--- config.mk ---
export PLATFORM = asap7
export DESIGN_NAME = conv_sa_ctrl
export DESIGN_NICKNAME = d
export VERILOG_FILES = /design/src/rtl/conv_sa_ctrl_pkg.sv /design/src/rtl/conv_sa_ctrl_skew.sv /design/src/rtl/conv_sa_ctrl.sv
export SDC_FILE = /design/constraint.sdc
export NUM_CORES = 1
export LEC_CHECK = 0
export ABC_AREA = 1
export BUFFER_PORTS_ARGS = -buffer_cell BUFx4_ASAP7_75t_R
export CAP_MARGIN = 40
export CORE_ASPECT_RATIO = 0.7
export CORE_UTILIZATION = 53
export CORNER = BC
export DETAILED_ROUTE_END_ITERATION = 10
export GPL_TIMING_DRIVEN = 1
export PLACE_DENSITY = 0.77
export SLEW_MARGIN = 25
export SYNTH_ARGS = -nofsm -noshare
export SYNTH_HDL_FRONTEND = slang
export SYNTH_SLANG_ARGS = --single-unit
--- constraint.sdc ---
# times in ps, capacitances in fF
create_clock -name clk -period 310 [get_ports clk]
set_input_delay 62 -clock clk [delete_from_list [all_inputs] [get_ports clk]]
set_output_delay 62 -clock clk [all_outputs]
set_load 2 [all_outputs]
--- src/rtl/conv_sa_ctrl_pkg.sv ---
// Shared constants for the systolic-array convolution controller: array shape,
// FSM state encoding and skew-line bit layout.
package conv_sa_ctrl_pkg;

    localparam int CONV_M  = 32;
    localparam int CONV_P  = 16;
    localparam int CONV_NB = CONV_M / 8;

    localparam int STATE_W = 3;
    localparam logic [2:0] S_IDLE   = 3'd0;
    localparam logic [2:0] S_RST    = 3'd1;
    localparam logic [2:0] S_STREAM = 3'd2;
    localparam logic [2:0] S_FLUSH  = 3'd3;
    localparam logic [2:0] S_DRAIN  = 3'd4;
    localparam logic [2:0] S_POST   = 3'd5;
    localparam logic [2:0] S_DONE   = 3'd6;

    // Bit positions of the row-0 events carried down the skew line.
    localparam int SKEW_W   = 2;
    localparam int SK_RST   = 0;
    localparam int SK_FLUSH = 1;

    // A single block still needs a 1-bit select port.
    function automatic int sel_width(input int nb);
        return (nb > 1) ? $clog2(nb) : 1;
    endfunction

endpackage

--- src/rtl/conv_sa_ctrl_skew.sv ---
// Parameterised shift register; tap i holds the input delayed i+1 cycles.
module conv_sa_ctrl_skew #(
    parameter int DEPTH = 8,
    parameter int WIDTH = 1
) (
    input  logic                         clk,
    input  logic                         rst,
    input  logic [WIDTH-1:0]             din,
    output logic [DEPTH-1:0][WIDTH-1:0]  taps
);

    always_ff @(posedge clk or posedge rst) begin
        if (rst) begin
            taps <= '0;
        end else begin
            taps[0] <= din;
            for (int i = 1; i < DEPTH; i++) begin
                taps[i] <= taps[i-1];
            end
        end
    end

endmodule

--- src/rtl/conv_sa_ctrl.sv ---
// Sequencer for an M-row systolic array: streams rounds of vectors, skews the
// row reset/flush flags, tracks per-block psum write pointers and runs post-processing.
module conv_sa_ctrl
    import conv_sa_ctrl_pkg::*;
#(
    parameter int M = CONV_M,
    parameter int P = CONV_P
) (
    input  logic                        clk,
    input  logic                        rst,
    // Job handshake: a job is accepted on any cycle with start_vld && start_rdy;
    // start_rdy depends only on state, never on start_vld.
    input  logic                        start_vld,
    output logic                        start_rdy,
    input  logic [15:0]                 n_vec,
    input  logic [7:0]                  n_rnd,
    output logic                        x_rd_en,
    output logic [M-1:0]                mat_rst,
    output logic [M-1:0]                mat_flush,
    output logic [M/8-1:0]              mat_psum_vld,
    output logic [M/8-1:0]              mat_psum_last_rnd,
    output logic [M/8*3-1:0]            mat_psum_wr_addr,
    output logic [M/8*3-1:0]            mat_psum_prefetch_addr,
    output logic                        post_rstp,
    output logic [sel_width(M/8)-1:0]   post_sel,
    output logic                        busy,
    output logic                        done,
    output logic [STATE_W-1:0]          dbg_state
);

    localparam int NB    = M / 8;
    localparam int SEL_W = sel_width(NB);

    logic [STATE_W-1:0]          state;
    logic [15:0]                 phase_cnt;
    logic [7:0]                  rnd_cnt;
    logic [15:0]                 n_vec_q;
    logic [7:0]                  n_rnd_q;
    logic                        accept;
    logic [M-1:0][SKEW_W-1:0]    sk_taps;
    logic [NB-1:0][7:0]          blk_rnd;

    assign accept    = start_vld && (state == S_IDLE);
    assign start_rdy = (state == S_IDLE);
    assign busy      = (state != S_IDLE);
    assign x_rd_en   = (state == S_STREAM);
    assign post_rstp = (state == S_POST) && (phase_cnt == 16'd0);
    assign done      = (state == S_DONE);

    // phase_cnt is shared: vectors in STREAM, drain cycles in DRAIN, steps in POST.
    always_ff @(posedge clk or posedge rst) begin
        if (rst) begin
            state     <= S_IDLE;
            phase_cnt <= '0;
            rnd_cnt   <= '0;
            n_vec_q   <= '0;
            n_rnd_q   <= '0;
        end else begin
            case (state)
                S_IDLE: begin
                    if (start_vld) begin
                        state     <= S_RST;
                        phase_cnt <= '0;
                        rnd_cnt   <= '0;
                        n_vec_q   <= (n_vec == 16'd0) ? 16'd1 : n_vec;
                        n_rnd_q   <= (n_rnd == 8'd0) ? 8'd1 : n_rnd;
                    end
                end
                S_RST: begin
                    state     <= S_STREAM;
                    phase_cnt <= '0;
                end
                S_STREAM: begin
                    if (phase_cnt == n_vec_q - 16'd1) begin
                        state     <= S_FLUSH;
                        phase_cnt <= '0;
                    end else begin
                        phase_cnt <= phase_cnt + 16'd1;
                    end
                end
                S_FLUSH: begin
                    if (rnd_cnt == n_rnd_q - 8'd1) begin
                        state     <= S_DRAIN;
                        phase_cnt <= '0;
                    end else begin
                        state   <= S_RST;
                        rnd_cnt <= rnd_cnt + 8'd1;
                    end
                end
                S_DRAIN: begin
                    if (phase_cnt == 16'(M + 7)) begin
                        state     <= S_POST;
                        phase_cnt <= '0;
                    end else begin
                        phase_cnt <= phase_cnt + 16'd1;
                    end
                end
                S_POST: begin
                    if (phase_cnt == 16'(NB)) begin
                        state     <= S_DONE;
                        phase_cnt <= '0;
                    end else begin
                        phase_cnt <= phase_cnt + 16'd1;
                    end
                end
                S_DONE:  state <= S_IDLE;
                default: state <= S_IDLE;
            endcase
        end
    end

    always_comb begin
        post_sel = '0;
        if ((state == S_POST) && (phase_cnt != 16'd0)) begin
            post_sel = SEL_W'(phase_cnt - 16'd1);
        end
    end

    conv_sa_ctrl_skew #(
        .DEPTH(M),
        .WIDTH(SKEW_W)
    ) u_skew (
        .clk  (clk),
        .rst  (rst),
        .din  ({(state == S_FLUSH), (state == S_RST)}),
        .taps (sk_taps)
    );

    for (genvar r = 0; r < M; r++) begin : g_row
        assign mat_rst[r]   = sk_taps[r][SK_RST];
        assign mat_flush[r] = sk_taps[r][SK_FLUSH];
    end

    // Block b's psum is complete when the flush leaves its last row (8b+7).
    // Each block counts its own pulses; the low 3 bits are the write pointer.
    for (genvar b = 0; b < NB; b++) begin : g_blk
        assign mat_psum_vld[b]              = sk_taps[8*b+7][SK_FLUSH];
        assign mat_psum_last_rnd[b]         = mat_psum_vld[b] && (blk_rnd[b] == n_rnd_q - 8'd1);
        assign mat_psum_wr_addr[3*b +: 3]       = blk_rnd[b][2:0];
        assign mat_psum_prefetch_addr[3*b +: 3] = blk_rnd[b][2:0] + 3'd1;
    end

    always_ff @(posedge clk or posedge rst) begin
        if (rst) begin
            blk_rnd <= '0;
        end else if (accept) begin
            blk_rnd <= '0;
        end else begin
            for (int b = 0; b < NB; b++) begin
                if (mat_psum_vld[b]) begin
                    blk_rnd[b] <= blk_rnd[b] + 8'd1;
                end
            end
        end
    end

    // The debug tap is only meaningful for a real array with columns.
    if (P > 0) begin : g_dbg
        assign dbg_state = state;
    end else begin : g_no_dbg
        assign dbg_state = '0;
    end

endmodule
--- asap7_excerpts/config.mk ---
# Some lines of asap7/config.mk
# A value set with ?= is a default, which the design's own settings replace.
export DONT_USE_CELLS          = *x1p*_ASAP7* *xp*_ASAP7*
export DONT_USE_CELLS          += SDF* ICG*
export PLACE_DENSITY ?= 0.60
export MIN_ROUTING_LAYER       ?= M2
export MIN_CLK_ROUTING_LAYER   ?= M4
export MAX_ROUTING_LAYER       ?= M7
--- asap7_excerpts/tech.lef ---
# Some lines of asap7/lef/asap7_tech_1x_201209.lef
LAYER M1
  TYPE ROUTING ;
  DIRECTION VERTICAL ;
  PITCH 0.036 ;
  WIDTH 0.018 ;
END M1
LAYER M2
  TYPE ROUTING ;
  DIRECTION HORIZONTAL ;
  WIDTH 0.018 ;
  PITCH 0.045 0.036 ;
END M2
LAYER M3
  TYPE ROUTING ;
  DIRECTION VERTICAL ;
  PITCH 0.036 ;
  WIDTH 0.018 ;
END M3
LAYER M4
  TYPE ROUTING ;
  DIRECTION HORIZONTAL ;
  PITCH 0.048 ;
  WIDTH 0.024 ;
END M4
LAYER M5
  TYPE ROUTING ;
  DIRECTION VERTICAL ;
  PITCH 0.048 ;
  WIDTH 0.024 ;
END M5
LAYER M6
  TYPE ROUTING ;
  DIRECTION HORIZONTAL ;
  PITCH 0.064 ;
  WIDTH 0.032 ;
END M6
LAYER M7
  TYPE ROUTING ;
  DIRECTION VERTICAL ;
  PITCH 0.064 ;
  WIDTH 0.032 ;
  TYPE ROUTING ;
  DIRECTION VERTICAL ;
END M7
# Some lines of asap7/lef/asap7sc7p5t_28_R_1x_220121a.lef
SITE asap7sc7p5t
  CLASS CORE ;
  SIZE 0.054 BY 0.270 ;
END asap7sc7p5t
--- asap7_excerpts/setRC.tcl ---
# Some lines of asap7/setRC.tcl
# Resistance in kohm and capacitance in fF, per um of wire. Final timing uses extracted values instead.
set_layer_rc -layer M2 -resistance 4.62311E-02 -capacitance 1.84542E-01
set_layer_rc -layer M3 -resistance 3.63251E-02 -capacitance 1.53955E-01
set_layer_rc -layer M4 -resistance 2.03083E-02 -capacitance 1.89434E-01
set_layer_rc -layer M5 -resistance 1.93005E-02 -capacitance 1.71593E-01
set_layer_rc -layer M6 -resistance 1.18619E-02 -capacitance 1.76146E-01
set_layer_rc -layer M7 -resistance 1.25311E-02 -capacitance 1.47030E-01
set_wire_rc -signal -resistance 3.23151E-02 -capacitance 1.73323E-01
set_wire_rc -clock -resistance 5.13971E-02 -capacitance 1.44549E-01
--- asap7_excerpts/cells.lib ---
/* Parts of the Liberty data used for synthesis and timing (excerpt, values as in the source). It
   holds, for a selection of cell families, the type with the most instances after synthesis (run
   1). Some cells of the worst setup path after layout (run 1) are included. Delay tables are given
   for some arcs of that path. The other tables are samples, cut to their first index points. Units
   and nominal conditions, the same in each file, are given once. Other cells, attributes and tables
   are omitted. */
/* asap7/lib/NLDM/asap7sc7p5t_INVBUF_RVT_FF_nldm_220122.lib.gz */
library (asap7sc7p5t_INVBUF_RVT_FF_nldm_211120) {
  delay_model : table_lookup;
  capacitive_load_unit (1,ff);
  leakage_power_unit : "1pW";
  time_unit : "1ps";
  voltage_unit : "1V";
  input_threshold_pct_fall : 50;
  input_threshold_pct_rise : 50;
  nom_temperature : 0;
  nom_voltage : 0.77;
  output_threshold_pct_fall : 50;
  output_threshold_pct_rise : 50;
  slew_lower_threshold_pct_fall : 10;
  slew_lower_threshold_pct_rise : 10;
  slew_upper_threshold_pct_fall : 90;
  slew_upper_threshold_pct_rise : 90;
  operating_conditions (PVT_0P77V_0C) {
    process : 1;
    temperature : 0;
    voltage : 0.77;
  }
  cell (INVx1_ASAP7_75t_R) {
    area : 0.04374;
    leakage_power () {
      value : 32.6162;
    }
    pin (Y) {
      direction : output;
      function : "!A";
    }
    pin (A) {
      direction : input;
      capacitance : 0.683716;
    }
  }
}
/* asap7/lib/NLDM/asap7sc7p5t_SIMPLE_RVT_FF_nldm_211120.lib.gz */
library (asap7sc7p5t_SIMPLE_RVT_FF_nldm_250407) {
  lu_table_template (delay_template_7x7) {
    variable_1 : input_net_transition;
    variable_2 : total_output_net_capacitance;
  }
  power_lut_template (power_template_7x7) {
    variable_1 : input_transition_time;
    variable_2 : total_output_net_capacitance;
  }
  cell (NAND2x2_ASAP7_75t_R) {
    area : 0.1458;
    pin (Y) {
      direction : output;
      function : "(!A) + (!B)";
      timing () {
        related_pin : "B";
        timing_sense : negative_unate;
        timing_type : combinational;
        cell_rise (delay_template_7x7) {
          index_1 ("5, 10, 20, 40, 80, 160, 320");
          index_2 ("1.44, 2.88, 5.76, 11.52, 23.04, 46.08, 92.16");
          values ( \
            "6.34255, 8.44249, 12.4331, 20.1678, 35.4578, 65.9191, 126.773", \
            "7.92297, 10.0419, 14.0515, 21.8378, 37.182, 67.673, 128.519", \
            "10.1703, 12.9648, 17.418, 25.23, 40.6147, 71.1516, 132.055", \
            "13.4707, 17.103, 22.9483, 32.1045, 47.5638, 78.1597, 139.102", \
            "18.4065, 23.1983, 30.8732, 42.9056, 61.3501, 92.3147, 153.208", \
            "26.0384, 32.2279, 42.4121, 58.3301, 82.613, 119.963, 181.664", \
            "38.362, 46.5426, 59.8287, 80.7345, 113.105, 162.384, 237.035" \
          );
        }
      }
    }
    pin (A) {
      direction : input;
      capacitance : 2.09909;
    }
    pin (B) {
      direction : input;
      capacitance : 2.22176;
    }
  }
  cell (NOR2x1_ASAP7_75t_R) {
    area : 0.08748;
    cell_leakage_power : 45.8729;
    leakage_power () {
      value : 45.8729;
    }
    pin (Y) {
      direction : output;
      function : "(!A * !B)";
      internal_power () {
        related_pin : "B";
        rise_power (power_template_7x7) {
          index_1 ("5, 10");
          index_2 ("0.72, 1.44, 2.88");
          values ( \
            "0.582777, 0.596245, 0.607077", \
            "0.567803, 0.578972, 0.593691" \
          );
        }
      }
    }
    pin (A) {
      direction : input;
      capacitance : 1.08944;
    }
    pin (B) {
      direction : input;
      capacitance : 1.10419;
    }
  }
}
/* asap7/lib/NLDM/asap7sc7p5t_SEQ_RVT_FF_nldm_220123.lib */
library (asap7sc7p5t_SEQ_RVT_FF_nldm_220123) {
  lu_table_template (delay_template_7x7) {
    variable_1 : input_net_transition;
    variable_2 : total_output_net_capacitance;
  }
  power_lut_template (passive_power_template_7x1) {
    variable_1 : input_transition_time;
  }
  cell (DFFASRHQNx1_ASAP7_75t_R) {
    area : 0.37908;
    leakage_power () {
      value : 190.671;
    }
    pin (QN) {
      direction : output;
      function : "IQN";
      timing () {
        related_pin : "CLK";
        timing_sense : non_unate;
        timing_type : rising_edge;
        cell_fall (delay_template_7x7) {
          index_1 ("5, 10, 20, 40, 80, 160, 320");
          index_2 ("0.72, 1.44, 2.88, 5.76, 11.52, 23.04, 46.08");
          values ( \
            "36.5224, 40.4407, 46.7566, 56.3899, 71.9257, 99.6584, 153.253", \
            "38.0546, 41.9779, 48.2945, 57.9249, 73.4601, 101.169, 154.744", \
            "40.8568, 44.7739, 51.0991, 60.73, 76.2625, 103.966, 157.508", \
            "45.0069, 48.9207, 55.2367, 64.8754, 80.4174, 108.155, 161.747", \
            "50.5199, 54.4289, 60.7485, 70.3828, 85.9414, 113.695, 167.257", \
            "57.7569, 61.6462, 67.9493, 77.5765, 93.1119, 120.851, 174.49", \
            "66.8251, 70.6945, 76.9778, 86.5942, 102.135, 129.85, 183.41" \
          );
        }
      }
    }
    pin (CLK) {
      direction : input;
      capacitance : 0.503152;
      internal_power () {
        when : "(!D * !RESETN * !SETN * !QN)";
        rise_power (passive_power_template_7x1) {
          index_1 ("5, 10, 20");
          values ( \
            "0.3345, 0.32966, 0.324972" \
          );
        }
      }
    }
    pin (D) {
      direction : input;
      capacitance : 0.623429;
    }
    pin (RESETN) {
      direction : input;
      capacitance : 0.802909;
    }
    pin (SETN) {
      direction : input;
      capacitance : 1.16446;
    }
    ff (IQN,IQNN) {
      clear : "!SETN";
      clocked_on : "CLK";
      next_state : "!D";
      preset : "!RESETN";
    }
  }
}
# Word level (Yosys, flattened, before mapping)

Cells that the tools add are included.

Flip-flop bits (word level): 147
Input bits: 27
Output and inout bits: 106
Logic and storage cells: 120

Add/subtract/negate cells: 13
Equality and inequality tests: 20
Multiplexer cells: 23
Reduce and logical (&&, ||, !) cells: 23

Operators by type and width:

| kind                                                                   | number |
|---|---|
| 16-bit two-way mux                                                     | 6 |
| 16-bit one-hot mux with 6 select lines                                 | 1 |
| 8-bit two-way mux                                                      | 7 |
| 8-bit by 1-bit adder with 8-bit output, second input constant          | 5 |
| 8-bit equality test                                                    | 5 |
| 16-bit zero test                                                       | 2 |
| 32-bit two-way mux                                                     | 1 |
| 3-bit one-hot mux with 6 select lines                                  | 1 |
| 16-bit by 1-bit adder with 16-bit output, second input constant        | 1 |
| 16-bit equality test                                                   | 1 |
| 16-bit by 3-bit equality test with 1-bit output, second input constant | 1 |
| 16-bit by 6-bit equality test with 1-bit output, second input constant | 1 |
| 8-bit one-hot mux with 2 select lines                                  | 1 |
| 16-bit nonzero test                                                    | 1 |
| 16-bit by 1-bit subtractor with 16-bit output, second input constant   | 1 |
| 3-bit two-way mux                                                      | 5 |
| 3-bit by 1-bit adder with 3-bit output, second input constant          | 4 |
| 2-bit != test, second input constant                                   | 5 |
| 2-bit nonzero test                                                     | 5 |
| 3-bit equality test, second input constant                             | 3 |
| 8-bit zero test                                                        | 1 |
| 8-bit by 1-bit subtractor with 8-bit output, second input constant     | 1 |
| 1-bit logical AND                                                      | 7 |
| 3-bit by 2-bit equality test with 1-bit output, second input constant  | 2 |
| other kinds (10)                                                       | 11 |

# Logic depth before layout (Yosys ltp)

Gate-level depths: netlist (run 1).

Word-level depth: 4
Gate-level depth with buffers: 14
Mapped depth without buffers: 12

# Modules after synthesis

A second synthesis (run 1) with hierarchy kept.

Cells, all modules: 872
Area, all modules: 122.545 µm²

By module, submodules not included:

| module            | times used | cells an instance | area an instance (µm²) | sequential area each (µm²) |
|---|---|---|---|---|
| conv_sa_ctrl      | 1          | 742               | 93.502                 | 31.464 |
| conv_sa_ctrl_skew | 1          | 130               | 29.043                 | 24.261 |

# Worst setup path after synthesis (run 1)

No wires, ideal clock.

Kind: flip-flop to output port
Start: register n_rnd_q[1]
End: output port mat_psum_last_rnd[0]
Data arrival time: 230.6 ps
Required time: 248.0 ps
Slack: 17.4 ps
Stages on the path, launching flop included: 9
Path buffers: 0
Cell sequence: DFFASRHQNx1 AND3x4 NAND2x2 NOR2x2 NAND2x2 NOR2x1 XOR2x2 XOR2x2 AND5x1

Cells in the longest elaborated chain, start to end: 3

RTL lines:

| what                                        | line                | source |
|---|---|---|
| from (decl)                                 | conv_sa_ctrl.sv:38  | `logic [7:0] n_rnd_q;` |
| from (signal assigned)                      | conv_sa_ctrl.sv:66  | `n_rnd_q <= (n_rnd == 8'd0) ? 8'd1 : n_rnd;` |
| 8-bit by 1-bit subtractor with 8-bit output | conv_sa_ctrl.sv:138 | `assign mat_psum_last_rnd[b] = mat_psum_vld[b] && (blk_rnd[b] == n_rnd_q - 8'd1);` |
| 8-bit equality test                         | conv_sa_ctrl.sv:138 |  |
| 1-bit logical AND                           | conv_sa_ctrl.sv:138 |  |
| to (decl)                                   | conv_sa_ctrl.sv:21  | `output logic [M/8-1:0] mat_psum_last_rnd,` |

Every way passes these cells.

# Worst setup path after layout (run 1)

Start: register n_rnd_q[0]
End: output port mat_psum_last_rnd[0]

The elaborated chain is that of the path after synthesis.

# Use of the excerpt's cells after synthesis (run 1)

Cells by type:

| cell                          | number | area of all instances (µm²) |
|---|---|---|
| INVx1                         | 157    | 6.867 |
| DFFASRHQNx1                   | 147    | 55.725 |
| NOR2x1                        | 84     | 7.348 |
| NAND2x2                       | 2      | 0.292 |
| types not in the excerpt (29) | 446    | 48.537 |
| total                         | 836    | 118.769 |

# Cell delays on the worst setup path of the routed design (run 1)

With extracted wires. A load is pins plus wire; the timer also models wire resistance, so a delay can differ from the table's value at that load.

Kind: flip-flop to output port
Launch clock arrival: 64.1 ps

Arcs:

| cell        | pins      | edge in and out | wire delay to the input (ps) | slew at the input (ps) | fanout | output load (fF) | cell delay (ps) | arrival at the output (ps) |
|---|---|---|---|---|---|---|---|---|
| DFFASRHQNx1 | CLK to QN | rise to fall    | 0.0                          | 12.5                   | 5      | 4.77             | 55.1            | 119.2 |
| AND2x2      | B to Y    | fall to fall    | 0.1                          | 38.1                   | 3      | 3.75             | 26.5            | 145.9 |
| NAND2x1     | B to Y    | fall to rise    | 0.2                          | 13.9                   | 2      | 3.73             | 17.4            | 163.5 |
| NOR2x2      | B to Y    | rise to fall    | 0.2                          | 27.7                   | 6      | 6.43             | 18.0            | 181.7 |
| AO21x2      | A1 to Y   | fall to fall    | 0.6                          | 25.8                   | 2      | 3.52             | 26.9            | 209.2 |
| NAND2x2     | B to Y    | fall to rise    | 0.1                          | 13.9                   | 4      | 5.13             | 14.2            | 223.5 |
| XOR2x2      | A to Y    | rise to rise    | 0.7                          | 21.4                   | 1      | 1.14             | 27.3            | 251.4 |
| AND5x2      | C to Y    | rise to rise    | 0.1                          | 8.3                    | 1      | 1.79             | 28.8            | 280.3 |
| BUFx6f      | A to Y    | rise to rise    | 0.3                          | 13.0                   | 1      | 2.69             | 13.3            | 293.9 |

Data arrival time: 294.4 ps
Required time: 248.0 ps
Slack: -46.4 ps

==> qor.yml, run 1 <==
synth:
  synth_top_area_cell: "DFFASRHQNx1"
  postSynthCellCount: 836
  synth_area_um2: 118.8
  synth_top_area_frac: 0.4692
  yosysUniqueCellTypes: 33
  synth_area_leaders: "DFFASRHQNx1 (47%), XOR2x2 (8.5%), OAI21x1 (6.7%), NOR2x1 (6.2%), INVx1 (5.8%)"
  avgSynthCellArea_um2: 0.1421
  seq_area_frac_synth: 0.4692
  yosys_register_bits: 147
  synth_warnings: 1
route:
  first_pass_iters: 4
  wl_um: 2399
  vias_per_cell: 6.693
  num_vias: 8226
  drtIter0Drc: 211
  wl_per_cell_um: 1.952
  drc_errors: 0
  antenna_left: 0
critical_path:
  critPathSlowestCell: "DFFASRHQNx1"
  cpPeakStageDelay_ps: 55
  worst_ep_required_time_ps: 248
  cp-end-kind: "primary output"
  cp_cell_sequence: "AND2x2 > NAND2x1 > NOR2x2 > AO21x2 > NAND2x2 > XOR2x2 > AND5x2 > BUFx6f"
  r2r_slack_ps: 20
  rr_endpoint: "phase_cnt[15]"
  cp_max_fo: 6
  ff2ff_path_depth: 11
  arrival_ps: 294
  start_kind: "flop"
  r2r_start: "n_vec_q[3]"
  worstSetupPathType: "flop to primary output"
floorplan:
  die_y_um: 14.52
  die_w_um: 19.89
  io_pins: 133
  dieArea_um2: 288.9
  core_area_um2: 221.3
  row_count: 46
  start_util: 0.5366
clock_tree:
  htree_levels: 4
  numCtsBuffers: 17
  cts_tree: "built"
  clk_latency_ps: 64
  cts.clk_slew.worst_paths_ps: 13
  root_buffer: "BUFx4"
  ctsLongestPathBuffers: 2
  clock-sinks: 147
global_routing:
  track_usage: 0.1041
  grt_max_degree: 54
  grt.overflow.total: 0
  grt_pass1_vias: 7375
  grt_pass1_wl_um: 3787
placed_design:
  place_area_um2: 139.8
  numPortBuffers: 132
  dpl.hpwl_um: 1818
  gp_congestion: 0.5595
final_layout:
  area_delta_synth_final_pct: 24.56
  drive_gt1_frac: 0.2894
  antenna_cells: 0
  design_area_um2: 147.9
  finalNetCount: 1151
timing:
  max_freq_ghz: 2.806
  max_slew_margin: 0.5046
  skew_ps: 5.193
  period_share: 1.150
  rsz0062_at_grt: "true"
  setup_viol: 4
  setup-tns-final_ps: -183.0
  maxSlewViolCount: 0
  postLayoutSetupSlackWorst_ps: -46.43
  final-hold-violation-count: 0
  worst_pin_slew_ps: 158.5
  min_period_ps: 356.4
run_status:
  outcome: "finished with violations"
  violations: "setup timing"
pwr:
  power_density_nw_per_um2: 7843
  p_leak_nw: 87.92
  peakVddDrop_v: 0.004439
  total_power_mw: 1.160
flow_run:
  cap_violations: 0
worst_hold_path:
  hp-class: "primary input to asynchronous set/reset pin"
[state kept, by name, summed over array words and instances, names as in the netlist]
signal            cells
blk_rnd              20
dbg_state             3
mat_psum_wr_addr     12
n_rnd_q               8
n_vec_q              16
phase_cnt            16
rnd_cnt               8
u_skew.taps          64
[power breakdown]
| part | total, mW | switching (mW) | internal, mW |
|---|---|---|---|
| Clock | 0.688 | 0.315 | 0.373 |
| Sequential | 0.424 | 0 | 0.424 |
| Combinational | 0.0487 | 0.0368 | 0.0119 |
| Total | 1.16 | 0.352 | 0.808 |
[critical path: cells and delay by family, from the launching register on]
| kind | cells | cell delay [ps] |
|---|---|---|
| DFF | 1 | 55 |
| xor gates and xnor gates | 1 | 27 |
| AOI/OAI and AO/OA | 1 | 27 |
| buffers and inverters | 1 | 13 |
| and+or+nand+nor | 5 | 105 |
[cells in the mapped netlist (all sizes together)]
library cell,count
OA211,1
OR2,2
XOR2,64
AO32,1
DFFASRHQN,147
XNOR2,7
BUF,41
TIEHI,1
AND3,59
NOR2,85
AO21,46
NAND3,7
OAI21,68
AND5,6
AND2,17
AND4,4
OA21,24
NAND2,61
OR5,6
OR4,8
AOI21,17
NOR3,4
AOI22,2
AOI211,1
INV,157
[worst max path at each step]
stage,end,cells past startpoint,slack [ps],from
final,mat_psum_last_rnd[0],8,-46,n_rnd_q[0]
after global routing,mat_psum_last_rnd[2],9,-55,n_rnd_q[0]
after CTS,mat_psum_last_rnd[1],9,-56,n_rnd_q[0]
after detailed placement,mat_psum_last_rnd[0],9,0.5,n_rnd_q[0]
after global placement,mat_psum_last_rnd[0],9,4,n_rnd_q[0]
after floorplan,mat_psum_last_rnd[0],8,17,n_rnd_q[1]
[routing by layer]
layer,up-vias,track usage,part of all wire,wire length [um]
M1,3043,-,-,-
M2,4491,0.2811,0.40,965
M3,600,0.1768,0.43,1029
M4,92,0.03228,0.14,329
M5,0,0.02714,0.031,74
M6,0,0,0,0
M7,-,0,0,0
[cells in the final DEF, fill, tap and decap left out, drive strengths merged]
master / synthesis / routed
NAND2: 61 / 61
AO32: 1 / 1
OAI21: 68 / 68
AND2: 17 / 17
AND4: 4 / 4
NAND3: 7 / 7
AO21: 46 / 46
XNOR2: 7 / 7
NOR3: 4 / 4
INV: 157 / 166
XOR2: 64 / 64
OR5: 6 / 6
DFFASRHQN: 147 / 147
CKINVDC: 0 / 3
TIEHI: 1 / 147
AOI211: 1 / 1
AND3: 59 / 59
OA211: 1 / 1
AOI22: 2 / 2
NOR2: 85 / 85
OR4: 8 / 8
AND5: 6 / 6
OR2: 2 / 2
AOI21: 17 / 17
BUF: 41 / 184
OA21: 24 / 24
[kinds of logic after synthesis]
family | after synthesis | share of synthesized area
AO/OA/AOI/OAI | 160 | 0.1439
XOR/XNOR | 71 | 0.09600
buffers and inverters | 198 | 0.08569
flip-flops | 147 | 0.4692
other | 1 | 0.0003683
AND/OR/NAND/NOR | 259 | 0.2049
[stage by stage]
stage	worst slack (ps)	cells	hold WS, ps	util
after floorplan	17.39	982	37.25	-
after global placement	3.755	1183	32.48	0.6316
after detailed placement	0.4884	1183	32.66	0.6316
after CTS	-56.28	1223	15.28	0.6634
after global routing	-55.06	1229	13.08	0.6684
final	-46.43	1229	14.72	0.6684
[timing repair]
item	in CTS	in global routing
pin swaps	10	7
endpoints found under the setup margin	7	6
setup buffers	8	6
resized for setup	14	10
hold buffers	0	0
[area by class of cell]
type                       instances  area (um^2)
clock buffer                      20        3.849
clock inverter                    12        1.779
fill                            1193        73.38
inverter                         157        6.969
multi-input combinational        490        53.83
sequential                       147        55.72
tap                               92        2.683
tie                              147        6.430
timing repair buffer             164        16.68
No activity file was read; power rests on OpenSTA's default activity.
==> run 2: changes to the inputs <==
- CAP_MARGIN: 40 -> 10
- CORE_MARGIN: not set -> 0.75
==> qor.yml, run 2 (synthesis results as in run 1) <==
final_layout:
  antenna_cells: 0  # unchanged
  largest_reg_flops: 64  # unchanged
  area_delta_synth_final_pct: 25.02
  final_cell_mix: "INVx1 (152), DFFASRHQNx1 (147), TIEHIx1 (147)"
  instances_no_fill: 1233  # +0.33%
  regMostFlops: "u_skew.taps"
  top_regs: "u_skew.taps: 64 flops, blk_rnd: 20 flops"
  final_common_cell: "INVx1"
  drive_gt1_frac: 0.2910  # +0.001615
  fill_cells: 1115  # -6.5%
  finalNetCount: 1156  # +0.43%
placed_design:
  numPortBuffers: 132  # unchanged
  gp_congestion: 0.5858  # +4.7%
  pre_cts_slack_ps: 1.415  # +0.9270 ps
  dp_cells: 1189  # +0.51%
  dpl.hpwl_um: 1797  # -1.1%
global_routing:
  grt.overflow.total: 0  # unchanged
  grt_max_degree: 51  # -5.6%
  grt_pass1_vias: 7349  # -0.35%
  grt_pass1_wl_um: 3767  # -0.53%
  track_usage: 0.1088  # +0.004695
clock_tree:
  ctsLongestPathBuffers: 2  # unchanged
  htree_levels: 4  # unchanged
  root_buffer: "BUFx4"
  clock-sinks: 147  # unchanged
  numCtsBuffers: 17  # unchanged
  clk_latency_ps: 64  # about the same
  cts.clk_slew.worst_paths_ps: 14  # about the same
  cts_tree: "built"
critical_path:
  cp_max_fo: 6  # unchanged
  arrival_ps: 293  # -2 ps
  critPathSlowestCell: "DFFASRHQNx1"
  cpPeakStageDelay_ps: 53  # -2 ps
  worstSetupPathType: "flop to primary output"
  cp.buffers_inverters: 1  # unchanged
  critical_path_depth: 8  # unchanged
  cp-end-kind: "primary output"
  rr_endpoint: "rnd_cnt[0]"
  r2r_start: "n_rnd_q[0]"
  start_kind: "flop"
  r2r_slack_ps: 20  # about the same
  worst_ep_required_time_ps: 248  # about the same
  ff2ff_path_depth: 14  # +3
  cp_cell_sequence: "AND2x2 > NAND2x1 > NOR2x2 > AO21x2 > NAND2x2 > XOR2x2 > AND5x1 > BUFx4f"
  path_delay_family: "simple AND/OR/NAND/NOR gates"
route:
  first_pass_iters: 4  # unchanged
  wl_um: 2395  # -0.17%
  num_vias: 8377  # +1.8%
  drtIter0Drc: 257  # +22%
  antenna_left: 0  # unchanged
  vias_per_cell: 6.794  # +1.5%
  drc_errors: 0  # unchanged
  wl_per_cell_um: 1.942  # -0.49%
timing:
  setup-tns-final_ps: -172.8  # +10.17 ps
  max_slew_margin: 0.6036  # +0.09897
  min_period_ps: 354.9  # -1.540 ps
  skew_ps: 5.251  # +0.05804 ps
  period_share: 1.145  # -0.004968
  worst_pin_slew_ps: 126.9  # -31.67 ps
  postLayoutSetupSlackWorst_ps: -44.89  # +1.540 ps
  max_freq_ghz: 2.818  # +0.43%
  setup_viol: 4  # unchanged
  final-hold-violation-count: 0  # unchanged
  rsz0062_at_grt: "true"
  maxSlewViolCount: 0  # unchanged
floorplan:
  core_area_um2: 222.0  # +0.30%
  start_util: 0.5350  # -0.001622
  dieArea_um2: 272.0  # -5.9%
  io_pins: 133  # unchanged
  die_y_um: 14.02  # -3.4%
  row_count: 46  # unchanged
  die_w_um: 19.39  # -2.5%
pwr:
  power_density_nw_per_um2: 7837  # about the same
  p_leak_nw: 88.24  # +0.36%
  peakVddDrop_v: 0.003294  # -26%
flow_run:
  cap_violations: 0  # unchanged
worst_hold_path:
  hp-class: "primary input to flop"
  worstHoldEndpoint: "n_vec_q[11]"
  min_path_cells: 2
  min_from: "n_vec[11]"
run_status:
  outcome: "finished with violations"
  violations: "setup timing"
-- run 2: cell count changes in the layout (fill, tap and decap cells not counted), moves of 2 or more --
| cell | delta |
|---|---|
| BUFx3 | +8 |
| INVx3 | -3 |
| CKINVDCx6p67 | +2 |
| BUFx6f | -2 |
-- run 2: per-layer routing --
layer / vias up / track usage / routed length [um]
M2: 4590 / 0.2946 / 973
M6: 0 / 0 / 0
M4: 89 / 0.02780 / 313
M3: 646 / 0.1893 / 1038
M7: - / 0 / 0
M5: 0 / 0.02635 / 69
M1: 3052 / - / -
-- run 2: worst register-to-register path, stage by stage (launching register included) --
cell         delay [ps]
DFFASRHQNx1          53
BUFx3                21
XOR2x2               30
BUFx3                16
NOR2x1                8
OAI21x1              13
NOR2x1               11
NAND2x1              12
NOR2x1                9
NAND2x1              10
NOR2x1               11
AOI21x1              14
BUFx3                30
NOR2x1               26
AOI21x1              11
-- run 2: per-stage QoR --
stage | utilization | hold WS (ps) | power [mW] | area (um^2)
global route | 0.6689 | 15.14 | 1.194 | 148.5
finish | 0.6689 | 17.52 | 1.164 | 148.5
CTS | 0.6654 | 16.19 | 1.168 | 147.7
global placement | 0.6317 | 32.45 | 0.4828 | 140.2
floorplan | - | 37.25 | 0.4644 | 125.2
detailed placement | 0.6317 | 32.63 | 0.4827 | 140.2
-- run 2: worst max path at each step --
| stage | from | slack, ps | to |
|---|---|---|---|
| 2_1_floorplan | n_rnd_q[1] | 17 | mat_psum_last_rnd[0] |
| 3_3_place_gp | n_rnd_q[1] | 6 | mat_psum_last_rnd[0] |
| 3_5_place_dp | n_rnd_q[1] | 1 | mat_psum_last_rnd[0] |
| 4_1_cts | n_rnd_q[0] | -54 | mat_psum_last_rnd[3] |
| 5_1_grt | n_rnd_q[0] | -53 | mat_psum_last_rnd[3] |
| 6_report | n_rnd_q[0] | -45 | mat_psum_last_rnd[3] |
-- run 2: where the power goes --
group	internal, mW	switching (mW)
clock	0.361	0.330
sequential	0.424	0
combinational	0.0123	0.0368
-- run 2: cell type report --
class / instances / area, um^2 / share of cell area
sequential: 147 / 55.72 / 0.3753
multi-input combinational: 490 / 53.65 / 0.3614
timing repair buffer: 169 / 16.97 / 0.1143
inverter: 157 / 6.984 / 0.04703
tie: 147 / 6.430 / 0.04330
clock buffer: 18 / 3.601 / 0.02425
tap: 92 / 2.683 / 0.01807
clock inverter: 13 / 2.435 / 0.01640
-- run 2: what timing repair did --
action                     4_1_cts  5_1_grt
setup endpoints to repair        6        6
gates resized for setup         14        8
setup buffers                    7        6
hold buffers                     0        0
pin swaps                       10        7
==> run 3: changes to the inputs <==
- CORE_UTILIZATION: 53 -> 55
- PLACE_DENSITY: 0.77 -> 0.76
- SETUP_SLACK_MARGIN: not set -> 2.0
- clock period: 310 -> 390 ps (I/O delays scaled with it)
==> qor.yml, run 3 (synthesis results as in run 1) <==
clock_tree:
  ctsLongestPathBuffers: 2  # unchanged
  clk_latency_ps: 63  # about the same
  numCtsBuffers: 17  # unchanged
  clock-sinks: 147  # unchanged
  postCtsHoldBufs: 0  # unchanged
  cts_tree: "built"
  cts.clk_slew.worst_paths_ps: 15  # +2 ps
  htree_levels: 4  # unchanged
  root_buffer: "BUFx4"
critical_path:
  rr_endpoint: "phase_cnt[0]"
  critPathSlowestCell: "DFFASRHQNx1"
  arrival_ps: 302  # +9 ps
  cp_cell_sequence: "AND3x4 > NAND2x2 > NOR2x2 > NAND2x2 > NOR2x1 > XOR2x2 > XOR2x2 > AND5x1 > BUFx4"
  crit_path_end: "mat_psum_last_rnd[3]"
  start_kind: "flop"
  cp_max_fo: 5  # -1
  ff2ff_path_depth: 15  # +1
  critPathLaunch: "n_rnd_q[0]"
  worstSetupPathType: "flop to primary output"
  cpPeakStageDelay_ps: 49  # -4 ps
  r2r_slack_ps: 75  # +55 ps
  r2r_start: "n_rnd_q[0]"
  cp-end-kind: "primary output"
  worst_ep_required_time_ps: 312  # +64 ps
timing:
  min_period_ps: 379.5
  period_share: 0.9732
  worst_pin_slew_ps: 150.2  # +23.29 ps
  rsz0062_at_grt: "false"
  setup-tns-final_ps: 0  # +172.8 ps
  skew_ps: 4.376  # -0.8750 ps
  max_freq_ghz: 2.635
  maxSlewViolCount: 0  # unchanged
  setup_viol: 0  # -4
  max_slew_margin: 0.5308  # -0.07279
  fin_hold_ws_ps: 28.58  # +11.06 ps
  final-hold-violation-count: 0  # unchanged
final_layout:
  largest_reg_flops: 64  # unchanged
  final_cell_mix: "INVx1 (155), DFFASRHQNx1 (147), TIEHIx1 (147)"
  drive_gt1_frac: 0.2792  # -0.01182
  fill_cells: 1135  # +1.8%
  finalNetCount: 1146  # -0.87%
  final_common_cell: "INVx1"
  antenna_cells: 0  # unchanged
  top_regs: "u_skew.taps: 64 flops, blk_rnd: 20 flops"
  regMostFlops: "u_skew.taps"
  area_delta_synth_final_pct: 23.37
pwr:
  seqPwrFrac: 0.370  # +0.006
  power.internal_uw: 618.7  # -22%
  p_leak_nw: 85.94  # -2.6%
  peakVddDrop_v: 0.003362  # +2.0%
  power_density_nw_per_um2: 6214  # -21%
  comb_power_share: 0.043  # about the same
  clock_power_share: 0.587  # -0.007
  p_sw_uw: 291.7  # -21%
  switching_share: 0.3204  # +0.004986
route:
  drtIter0Drc: 263  # +2.3%
  wl_per_cell_um: 1.938  # -0.24%
  first_pass_iters: 4  # unchanged
  vias_per_cell: 6.816  # +0.32%
  drc_errors: 0  # unchanged
  antenna_left: 0  # unchanged
  num_vias: 8329  # -0.57%
  wl_um: 2368  # -1.1%
run_status:
  outcome: "completed"
floorplan:
  die_w_um: 19.06  # -1.7%
  start_util: 0.5570  # +0.02199
  dieArea_um2: 263.0  # -3.3%
  die_y_um: 13.79  # -1.6%
  core_area_um2: 213.2  # -3.9%
  io_pins: 133  # unchanged
  row_count: 45  # -2.2%
global_routing:
  grt_pass1_vias: 7271  # -1.1%
  grt_max_degree: 54  # +5.9%
  track_usage: 0.1116  # +0.002770
  grt_pass1_wl_um: 3722  # -1.2%
  grt.overflow.total: 0  # unchanged
worst_hold_path:
  min_from: "u_skew.taps[26]"
  hp-class: "flop to flop"
placed_design:
  gp_congestion: 0.5729  # -2.2%
  dpl.hpwl_um: 1782  # -0.83%
  numPortBuffers: 132  # unchanged
flow_run:
  cap_violations: 0  # unchanged
[run 3: cell count changes in the layout (fill, tap and decap cells not counted), moves of 2 or more]
| cell | before | now |
|---|---|---|
| BUFx4f | 1 | 3 |
| AND5x1 | 3 | 6 |
| INVx1 | 152 | 155 |
| INVx2 | 3 | 0 |
| BUFx6f | 5 | 3 |
| INVx3 | 2 | 4 |
| AND5x2 | 3 | 0 |
| BUFx3 | 35 | 24 |
[run 3: cell type report]
cell class	instances	area [um^2]	share of cell area
multi-input combinational	490	53.07	0.3622
timing repair buffer	159	16.05	0.1096
clock buffer	18	3.441	0.02348
sequential	147	55.72	0.3803
tap	90	2.624	0.01791
inverter	157	6.926	0.04726
clock inverter	14	2.260	0.01542
tie	147	6.430	0.04388
[run 3: critical path: cells and delay by family, from the launching register on]
family	cells	cell delay, ps
xor+xnor	2	61
flops	1	49
simple gates	6	106
buf+inv	1	20
[run 3: stage by stage]
step	setup slack (ps)	cells	power [mW]	utilization	instance area [um^2]
CTS	2.137	1211	0.9127	0.6818	145.4
detailed placement	52.13	1170	0.3836	0.6505	138.7
global route	0.9485	1222	0.9345	0.6872	146.5
global placement	54.98	1170	0.3836	0.6505	138.7
finish	10.46	1222	0.9105	0.6872	146.5
floorplan	36.94	982	0.3702	-	125.2
[run 3: worst min-delay path by stage]
| stage | end | slack (ps) | depth (start not counted) |
|---|---|---|---|
| 2_1_floorplan | u_skew.taps[10] | 37 | 1 |
| 3_3_place_gp | u_skew.taps[39] | 32 | 1 |
| 3_5_place_dp | u_skew.taps[37] | 33 | 1 |
| 4_1_cts | u_skew.taps[55] | 29 | 1 |
| 5_1_grt | n_vec_q[3] | 29 | 2 |
| 6_report | u_skew.taps[28] | 29 | 1 |
[run 3: timing repair]
item,CTS,global route
resized for setup,3,7
setup buffers,9,11
setup endpoints to repair,4,4
pin swaps,2,8
[run 3: metal layers]
| layer | track usage | wire [um] |
|---|---|---|
| M7 | 0 | 0 |
| M6 | 0 | 0 |
| M5 | 0.02175 | 49 |
| M4 | 0.03831 | 350 |
| M3 | 0.1889 | 1018 |
| M2 | 0.3063 | 950 |
[run 3: power groups by stage]
| stage | Sequential, mW | Clock [mW] | Combinational (mW) |
|---|---|---|---|
| floorplan | 0.347 | 0 | 0.0232 |
| global placement | 0.345 | 0 | 0.0384 |
| detailed placement | 0.345 | 0 | 0.0384 |
| CTS | 0.337 | 0.537 | 0.0384 |
| global route | 0.336 | 0.556 | 0.0418 |
| finish | 0.337 | 0.535 | 0.0390 |
